--- src/rtl/ship_count_selector.sv ---
`default_nettype none
// ============================================================================
// Module   : ship_count_selector
// Purpose  : Ship-count decision phase: bounded inc/dec selection with confirm
//            and optional inactivity auto-confirm.
// Revision : 1.0 - initial release
// ============================================================================
module ship_count_selector #(
    parameter int CNT_W          = 3,
    parameter int MIN_SHIPS      = 1,
    parameter int MAX_SHIPS      = 5,
    parameter int DEFAULT_SHIPS  = 1,
    parameter int TIMEOUT_CYCLES = 500
) (
    input  logic             clk,
    input  logic             rst,
    input  logic             start,
    input  logic             clear,
    input  logic             btn_inc,
    input  logic             btn_dec,
    input  logic             btn_confirm,
    output logic [CNT_W-1:0] amount_ships,
    output logic             selecting,
    output logic             ships_decided,
    output logic             timed_out
);

    localparam int             c_TMR_W    = (TIMEOUT_CYCLES < 2) ? 1 : $clog2(TIMEOUT_CYCLES + 1);
    localparam bit             c_TO_EN    = (TIMEOUT_CYCLES != 0);
    localparam logic [c_TMR_W-1:0] c_TMR_LAST = c_TMR_W'((TIMEOUT_CYCLES == 0) ? 0 : TIMEOUT_CYCLES - 1);
    localparam logic [CNT_W-1:0]   c_MIN  = CNT_W'(MIN_SHIPS);
    localparam logic [CNT_W-1:0]   c_MAX  = CNT_W'(MAX_SHIPS);
    localparam logic [CNT_W-1:0]   c_DEF  = CNT_W'(DEFAULT_SHIPS);

    typedef enum logic [1:0] {
        S_IDLE    = 2'd0,
        S_SELECT  = 2'd1,
        S_DECIDED = 2'd2
    } state_t;

    state_t             r_state, w_state_nxt;
    logic [CNT_W-1:0]   r_amount, w_amount_nxt;
    logic [c_TMR_W-1:0] r_timer, w_timer_nxt;
    logic               r_timed_out, w_timed_out_nxt;
    logic               r_prev_inc, r_prev_dec, r_prev_conf;

    logic w_ev_inc, w_ev_dec, w_ev_conf;

    assign w_ev_inc  = btn_inc     & ~r_prev_inc;
    assign w_ev_dec  = btn_dec     & ~r_prev_dec;
    assign w_ev_conf = btn_confirm & ~r_prev_conf;

    always_ff @(posedge clk) begin
        if (!rst) begin
            r_state     <= S_IDLE;
            r_amount    <= c_DEF;
            r_timer     <= '0;
            r_timed_out <= 1'b0;
            // Held-high assumption keeps buttons pressed through reset from firing
            r_prev_inc  <= 1'b1;
            r_prev_dec  <= 1'b1;
            r_prev_conf <= 1'b1;
        end else begin
            r_state     <= w_state_nxt;
            r_amount    <= w_amount_nxt;
            r_timer     <= w_timer_nxt;
            r_timed_out <= w_timed_out_nxt;
            r_prev_inc  <= btn_inc;
            r_prev_dec  <= btn_dec;
            r_prev_conf <= btn_confirm;
        end
    end

    always_comb begin
        w_state_nxt     = r_state;
        w_amount_nxt    = r_amount;
        w_timer_nxt     = r_timer;
        w_timed_out_nxt = r_timed_out;
        case (r_state)
            S_IDLE: begin
                if (start) begin
                    w_state_nxt     = S_SELECT;
                    w_amount_nxt    = c_DEF;
                    w_timer_nxt     = '0;
                    w_timed_out_nxt = 1'b0;
                end
            end
            S_SELECT: begin
                if (w_ev_conf) begin
                    w_state_nxt     = S_DECIDED;
                    w_timed_out_nxt = 1'b0;
                end else if (w_ev_inc && w_ev_dec) begin
                    w_timer_nxt = '0;
                end else if (w_ev_inc) begin
                    if (r_amount < c_MAX)
                        w_amount_nxt = r_amount + CNT_W'(1);
                    w_timer_nxt = '0;
                end else if (w_ev_dec) begin
                    if (r_amount > c_MIN)
                        w_amount_nxt = r_amount - CNT_W'(1);
                    w_timer_nxt = '0;
                end else if (c_TO_EN && (r_timer == c_TMR_LAST)) begin
                    w_state_nxt     = S_DECIDED;
                    w_timed_out_nxt = 1'b1;
                end else begin
                    w_timer_nxt = r_timer + c_TMR_W'(1);
                end
            end
            S_DECIDED: begin
                if (clear) begin
                    w_state_nxt     = S_IDLE;
                    w_amount_nxt    = c_DEF;
                    w_timed_out_nxt = 1'b0;
                end
            end
            default: begin
                w_state_nxt     = S_IDLE;
                w_amount_nxt    = c_DEF;
                w_timed_out_nxt = 1'b0;
            end
        endcase
    end

    assign amount_ships  = r_amount;
    assign selecting     = (r_state == S_SELECT);
    assign ships_decided = (r_state == S_DECIDED);
    assign timed_out     = r_timed_out;

endmodule
`default_nettype wire

--- config.mk ---
export PLATFORM = ihp-sg13g2
export DESIGN_NAME = ship_count_selector
export DESIGN_NICKNAME = d
export VERILOG_FILES = /design/src/rtl/ship_count_selector.sv
export SDC_FILE = /design/constraint.sdc
export NUM_CORES = 1
export LEC_CHECK = 0
export BUFFER_PORTS_ARGS = -buffer_cell sg13g2_buf_2
export CAP_MARGIN = 25
export CELL_PAD_IN_SITES_DETAIL_PLACEMENT = 1
export CELL_PAD_IN_SITES_GLOBAL_PLACEMENT = 2
export CORE_MARGIN = 22
export CORE_UTILIZATION = 40
export DETAILED_ROUTE_END_ITERATION = 10
export PLACE_DENSITY = 0.95
export SYNTH_ARGS = -nofsm -noshare
export SYNTH_HDL_FRONTEND = slang
export SYNTH_SLANG_ARGS = --single-unit
--- constraint.sdc ---
create_clock -name clk -period 1.45 [get_ports clk]
set_input_delay 0.2175 -clock clk [delete_from_list [all_inputs] [get_ports clk]]
set_output_delay 0.2175 -clock clk [all_outputs]
set_load 0.1 [all_outputs]
Yosys cells after proc, flatten, opt, wreduce, memory -nomap -nowiden
Index checks and enable logic that the tools add are counted.
{"block": "totals", "ff_bits": 18, "in_bits": 7, "output_inout_bits": 6}
{"block": "classes", "add_sub_neg": 3, "magnitude_cmp": 2, "n_eq_ne": 15, "mux": 32, "n_bitwise": 6, "reduce_logical": 6}
{"cell": "$mux 9", "count": 6}
{"cell": "$mux 3", "count": 8}
{"cell": "$pmux 9 s2", "count": 1}
{"cell": "$mux 2", "count": 7}
{"cell": "$add 9x1->9 const B", "count": 1}
{"cell": "$eq 9x9->1 const B", "count": 1}
{"cell": "$ne 3x1->1 const B", "count": 3}
{"cell": "$ne 3x2->1 const B", "count": 3}
{"cell": "$pmux 3 s3", "count": 1}
{"cell": "$ne 2x2->1 const B", "count": 4}
{"cell": "$mux 1", "count": 7}
{"cell": "$reduce_and 7->1", "count": 1}
{"cell": "$pmux 2 s3", "count": 1}
{"cell": "$reduce_and 6->1", "count": 1}
{"cell": "$ne 5x5->1 const B", "count": 1}
{"cell": "$reduce_and 4->1", "count": 1}
{"cell": "$add 3x1->3 const B", "count": 1}
{"cell": "$and 1x1->1", "count": 3}
{"cell": "$gt 3x1->1 const B", "count": 1}
{"cell": "$lt 3x3->1 const B", "count": 1}
{"cell": "$ne 3x3->1 const B", "count": 1}
{"cell": "$not 1->1", "count": 3}
{"cell": "$pmux 1 s3", "count": 1}
{"cell": "$sub 3x1->3 const B", "count": 1}
{"cell": "other kinds (5)", "count": 5}

Longest topological paths before layout
Gate-level depths: netlist of run 1.
{"block": "depth", "depth_word": 7, "ltp_mapped": 5, "depth_no_buf": 5}

Least setup slack after synthesis of run 1
Ideal clock, no wire load.
{"block": "synth_timing", "kind": "register -> register", "start": "reg r_state[1]", "end": "reg r_state[1]", "setup_time_ps": 126, "arrival_ps": 1269, "t_required_ps": 1324, "setup_slack_ps": 55, "stages_incl_launch_ff": 5, "period_less_slack_ps": 1395, "cell_sequence": "dfrbpq_1 -> nor2b_1 -> nor2b_1 -> o21ai_1 -> a21oi_1"}
{"block": "synth_via", "elab_chain_len": 3, "word_cells_on_any_way": 11, "classes_between": "eq/ne (8); mux (1); reduce/logical (2)"}
{"element": "start, declared", "line": "41", "rtl": "state_t r_state, w_state_nxt;"}
{"element": "start signal, assigned", "line": "64", "rtl": "r_state <= w_state_nxt;"}
{"element": "$eq 2x2->1 *"}
{"element": "via ships_decided", "line": "24", "rtl": "output logic ships_decided,"}
{"element": "$ne 2x2->1 (no source line)"}
{"element": "$reduce_and 6->1 (no source line)"}
The timed path passes the listed nets; every way through them passes the cells marked *.
A chain may end at the register's enable or synchronous reset.

Worst setup path after layout of run 1
{"block": "layout_timing", "start": "reg r_state[0]", "end": "out selecting"}
{"block": "layout_via", "elab_chain_len": 1}
{"element": "$eq 2x1->1", "line": "125", "rtl": "assign selecting = (r_state == S_SELECT);"}
{"element": "end, declared", "line": "23", "rtl": "output logic selecting,"}
Every way passes these cells.

==> impl_metrics.env, run 1 <==
export IMPL_cellPowerDensity_mw_per_mm2=431.1
export IMPL_min_period_ns=1.281
export IMPL_grt_start_max_net_pins=9
export IMPL_critPathKind="flop to primary output"
export IMPL_drc=0
export IMPL_tightest_slew_ns=0.3881
export IMPL_n_antenna_cell=0
export IMPL_grt_pass1_vias=1157
export IMPL_period_share=0.8834
export IMPL_ys_ff_latch=18
export IMPL_finalNetCount=190
export IMPL_dp_hpwl_mm=3.429
export IMPL_grt_pass1_wl_mm=7.293
export IMPL_cp_start_kind="flop"
export IMPL_ir_drop_mv=3.416
export IMPL_ys_flop_type="dfrbpq_1"
export IMPL_clk_latency_ns=0.19
export IMPL_synth_top_area_frac=0.4194
export IMPL_finalMaxSlewViolations=0
export IMPL_postSynthCellCount=145
export IMPL_cts_setup_buffers=0
export IMPL_dieArea_mm2=0.01357
export IMPL_drt_first_iter_violations=87
export IMPL_leakagePower_uw=0.1588
export IMPL_gp_congestion=0.4816
export IMPL_synth_area_leaders="dfrbpq_1 42%, a21oi_1 5.2%, nand4_1 4.7%, nand2b_1 3.9%, o21ai_1 3.9%"
export IMPL_cts_max_level=2
export IMPL_die_w_um=116.5
export IMPL_setup_viol=0
export IMPL_hold_path_class="input port to flop"
export IMPL_crit_buf_inv=2
export IMPL_fin_cells=183
export IMPL_die_height_um=116.5
export IMPL_swShare=0.1995
export IMPL_drtAntennaViolNets=0
export IMPL_dr_pass1_iters=4
export IMPL_p_clk_frac=0.242
export IMPL_tns_ns=0
export IMPL_drv_fanout=0
export IMPL_overflow=0
export IMPL_maxCapViolCount=0
export IMPL_cts_hold_buf=0
export IMPL_netlist_area_mm2=0.002103
export IMPL_core_area_mm2=0.005171
export IMPL_worstSetupEndpointType="primary output"
export IMPL_numCtsBuffers=5
export IMPL_outcome="completed"
export IMPL_start_util=0.4067
export IMPL_grt_usage=0.04743
export IMPL_area_growth_pct=15.62
export IMPL_cts_num_sinks=18
export IMPL_critical_path_max_fanout=8
export IMPL_cts_root_buf="buf_4"
export IMPL_ctsResizeCount=0
export IMPL_switchingPower_uw=209.1
export IMPL_ios=13
export IMPL_yosysWarningCount=1
export IMPL_multi_input_area_mm2=0.001127
export IMPL_place_inst=176
export IMPL_io_buffer_count=12
export IMPL_max_stage_delay_ns=0.27
export IMPL_internal_power_uw=838.9
export IMPL_power_frac_seq=0.653
export IMPL_p_comb_frac=0.106
export IMPL_cp_top_family="buffers and inverters"
export IMPL_fmax_mhz=780.7
export IMPL_yosysSeqAreaShare=0.4194
export IMPL_layout_common_cells="18 x dfrbpq_1, 18 x tiehi, 12 x a21oi_1, 12 x buf_2, 11 x inv_1"
export IMPL_regArea_um2=881.8
export IMPL_yosysUniqueCellTypes=27
export IMPL_routed_wl_mm=4.517
export IMPL_crit_required_ns=1.23
export IMPL_maxSlewHeadroom=0.8452
export IMPL_r2r_slack_ns=0.24
export IMPL_via_per_inst=6.333
export IMPL_hold_viol=0
export IMPL_vias=1159
export IMPL_critPathArrivalTime_ns=1.06
export IMPL_post_drt_wl_per_cell_um=24.68
export IMPL_num_rows=19
export IMPL_yosysTopAreaCell="dfrbpq_1"
export IMPL_rsz0062_at_grt="no"
export IMPL_cts_tree="done"
export IMPL_synth_area_per_cell_um2=14.50
export IMPL_crit_slowest_cell="dfrbpq_1"
export IMPL_drive_gt1_frac=0.1148
export IMPL_fin_skew_ns=0.003471
export IMPL_final_util=0.4702
export IMPL_clkTransAtPathRegs_ns=0.04
export IMPL_n_fill_cell=385
export IMPL_taps=0
export IMPL_path_cells="nand2b_2 -> inv_1 -> buf_2"
export IMPL_clockBufferDepth=2
export IMPL_antenna_found_initial=0
per-stage QoR:
step	hold slack, ns	total power, uW	instance area (um^2)	setup WS (ns)
finish	0.2039	1048	2431	0.1690
global route	0.1918	1092	2431	0.08942
CTS	0.1967	1057	2431	0.1675
detailed placement	0.2861	800.3	2348	0.2352
global placement	0.2831	797.3	2348	0.2609
floorplan	0.2893	767.7	2226	0.05504
state kept, by name, indices dropped and copies added, names as in the netlist:
register,count
timed_out,1
r_prev_dec,1
r_state,2
r_prev_inc,1
amount_ships,3
r_timer,9
r_prev_conf,1
layer usage:
| metal | vias up | GRT usage | wire [um] |
|---|---|---|---|
| Metal5 | - | 0 | 2 |
| Metal4 | 2 | 0 | 52 |
| Metal3 | 14 | 0.06329 | 1702 |
| Metal2 | 541 | 0.1364 | 2760 |
| Metal1 | 602 | - | - |
final timing paths:
| path | startpoint | to | cells past startpoint |
|---|---|---|---|
| setup / recovery | r_state[0] | selecting | 3 |
| setup reg to reg | r_state[0] | r_timer[8] | 4 |
| hold reg to reg | timed_out | timed_out | 2 |
| hold / removal | btn_inc | r_prev_inc | 2 |
power groups by stage:
| stage | registers [uW] | logic [uW] | clock network [uW] |
|---|---|---|---|
| global route | 684 | 121 | 286 |
| finish | 684 | 111 | 253 |
| CTS | 683 | 110 | 264 |
| global placement | 690 | 107 | 0 |
| detailed placement | 691 | 109 | 0 |
| floorplan | 692 | 75.3 | 0 |
worst reg2reg max path, stage by stage, from the launching register on:
cell and delay, ns:
dfrbpq_1 0.27, nand2b_2 0.15, nor4_2 0.38, nand4_1 0.19, a21oi_1 0.10
Yosys cell counts (all sizes together), types with 6 or more instances:
cell type / instances
a21oi: 12
dfrbpq: 18
inv: 9
nand2: 10
nand2b: 10
nand3: 8
nand4: 9
nor2: 6
nor2b: 7
nor3: 6
nor4: 9
o21ai: 9
cell families after synthesis:
kind of cell           after synthesis  synth area share
and+or+nand+nor                     82            0.3909
DFF                                 18            0.4194
AOI/OAI and AO/OA                   29            0.1362
other                                1          0.003452
buffers and inverters               14           0.04142
muxes                                1          0.008629
layout make-up:
cell class / count / share of cell area
timing repair buffer: 19 / 0.06567
sequential: 18 / 0.3627
clock buffer: 5 / 0.02985
clock inverter: 2 / 0.004478
tie: 18 / 0.05373
multi-input combinational: 112 / 0.4634
inverter: 9 / 0.02015
Note: power is estimated with default switching activity, not from simulation.
==> run 2: changes to the inputs <==
==> constraint.sdc (replaced) <==
create_clock -name clk -period 1.6 [get_ports clk]
set_input_delay 0.24 -clock clk [delete_from_list [all_inputs] [get_ports clk]]
set_output_delay 0.24 -clock clk [all_outputs]
set_load 0.1 [all_outputs]
==> run 2 against run 1 <==
Compared with the run above: sequential power fell by 9.4%; sequential share of layout area unchanged; cell count stayed put; non-clock buffer count is the same; worst setup slack improved by 0.16 ns; routed wire length fell by 3.9%; core utilization unchanged; critical path depth unchanged; global-route usage is 0.060 points lower; die area unchanged; flip-flop and latch count stayed put; largest power group unchanged; highest routed layer is now Metal4.
==> impl_metrics.env, run 2 (synthesis gave the netlist of run 1 again) <==
export IMPL_outcome="completed"
export IMPL_cellPowerDensity_mw_per_mm2=389.7
export IMPL_drv_fanout=0
export IMPL_routed_wl_mm=4.340
export IMPL_path_cells="nand2b_2 -> inv_1 -> buf_2"
export IMPL_clk_latency_ns=0.19
export IMPL_cts_num_sinks=18
export IMPL_crit_required_ns=1.36
export IMPL_clockBufferDepth=2
export IMPL_period_share=0.7971
export IMPL_critical_path_max_fanout=8
export IMPL_fin_skew_ns=0.006943
export IMPL_hold_path_class="input port to flop"
export IMPL_cp_start_kind="flop"
export IMPL_cts_root_buf="buf_4"
export IMPL_io_buffer_count=12
export IMPL_max_stage_delay_ns=0.27
export IMPL_antenna_found_initial=0
export IMPL_place_inst=176
export IMPL_ios=13
export IMPL_dr_pass1_iters=4
export IMPL_num_rows=19
export IMPL_drive_gt1_frac=0.1148
export IMPL_cts_max_level=2
export IMPL_die_height_um=116.5
export IMPL_grt_pass1_wl_mm=7.178
export IMPL_hold_viol=0
export IMPL_post_drt_wl_per_cell_um=23.72
export IMPL_start_util=0.4067
export IMPL_tightest_slew_ns=0.3984
export IMPL_crit_slowest_cell="dfrbpq_1"
export IMPL_fin_cells=183
export IMPL_finalMaxSlewViolations=0
export IMPL_crit_buf_inv=2
export IMPL_n_fill_cell=388
export IMPL_critPathArrivalTime_ns=1.04
export IMPL_critPathKind="flop to primary output"
export IMPL_via_per_inst=6.355
export IMPL_cts_setup_buffers=0
export IMPL_n_antenna_cell=0
export IMPL_core_area_mm2=0.005171
export IMPL_overflow=0
export IMPL_grt_usage=0.04683
export IMPL_min_period_ns=1.275
export IMPL_top_register="r_timer"
export IMPL_drt_first_iter_violations=63
export IMPL_setup_viol=0
export IMPL_area_growth_pct=15.62
export IMPL_taps=0
export IMPL_ir_drop_mv=2.809
export IMPL_drtAntennaViolNets=0
export IMPL_dp_hpwl_mm=3.291
export IMPL_gp_congestion=0.4827
export IMPL_vias=1163
export IMPL_finalNetCount=190
export IMPL_cp_top_family="buffers and inverters"
export IMPL_maxCapViolCount=0
export IMPL_clkTransAtPathRegs_ns=0.05
export IMPL_maxSlewHeadroom=0.8411
export IMPL_rsz0062_at_grt="no"
export IMPL_numCtsBuffers=5
export IMPL_grt_pass1_vias=1198
export IMPL_ctsResizeCount=0
export IMPL_largest_register_ffs=9
export IMPL_cts_hold_buf=0
export IMPL_dieArea_mm2=0.01357
export IMPL_die_w_um=116.5
export IMPL_tns_ns=0
export IMPL_grt_start_max_net_pins=9
export IMPL_leakagePower_uw=0.1568
export IMPL_hold_ws_ns=0.2218
export IMPL_cts_tree="done"
export IMPL_drc=0
export IMPL_fmax_mhz=784.1
export IMPL_worstSetupEndpointType="primary output"
export IMPL_layout_common_cells="18 x dfrbpq_1, 18 x tiehi, 12 x a21oi_1, 12 x buf_2, 11 x inv_1"
## run 2: area by class of cell
type / instances / area [um^2] / area share
clock buffers: 5 / 72.58 / 0.02985
clock inverters: 2 / 10.89 / 0.004478
multi-input cells: 112 / 1127 / 0.4634
tie cells: 18 / 130.6 / 0.05373
inverters: 9 / 48.99 / 0.02015
flip-flops and latches: 18 / 881.8 / 0.3627
repair buffers: 19 / 159.7 / 0.06567
## run 2: worst paths after layout
kind / from / end / slack (ns) / cells after the start
max: r_state[0] / selecting / 0.32 / 3
min: btn_confirm / r_prev_conf / 0.22 / 2
max reg2reg: r_state[0] / r_timer[6] / 0.38 / 4
min reg2reg: timed_out / timed_out / 0.30 / 2
## run 2: power breakdown
group / switching [uW] / internal (uW) / total [uW]
Clock: 111 / 119 / 229
Sequential: 8.63 / 611 / 620
Combinational: 67.8 / 30.6 / 98.4
Total: 187 / 760 / 947
## run 2: per-stage QoR
stage / util / power [uW] / instance area (um^2) / setup WS, ns
floorplan: - / 695.7 / 2226 / 0.2050
global placement: 0.4540 / 721.1 / 2348 / 0.3977
detailed placement: 0.4540 / 724.3 / 2348 / 0.3635
CTS: 0.4702 / 957.8 / 2431 / 0.3060
global route: 0.4702 / 984.7 / 2431 / 0.2209
finish: 0.4702 / 947.4 / 2431 / 0.3246
## run 2: per-layer routing
metal	wire (um)	track usage
Metal2	2509	0.1346
Metal3	1677	0.06226
Metal4	153	0.0003497
Metal5	0	0
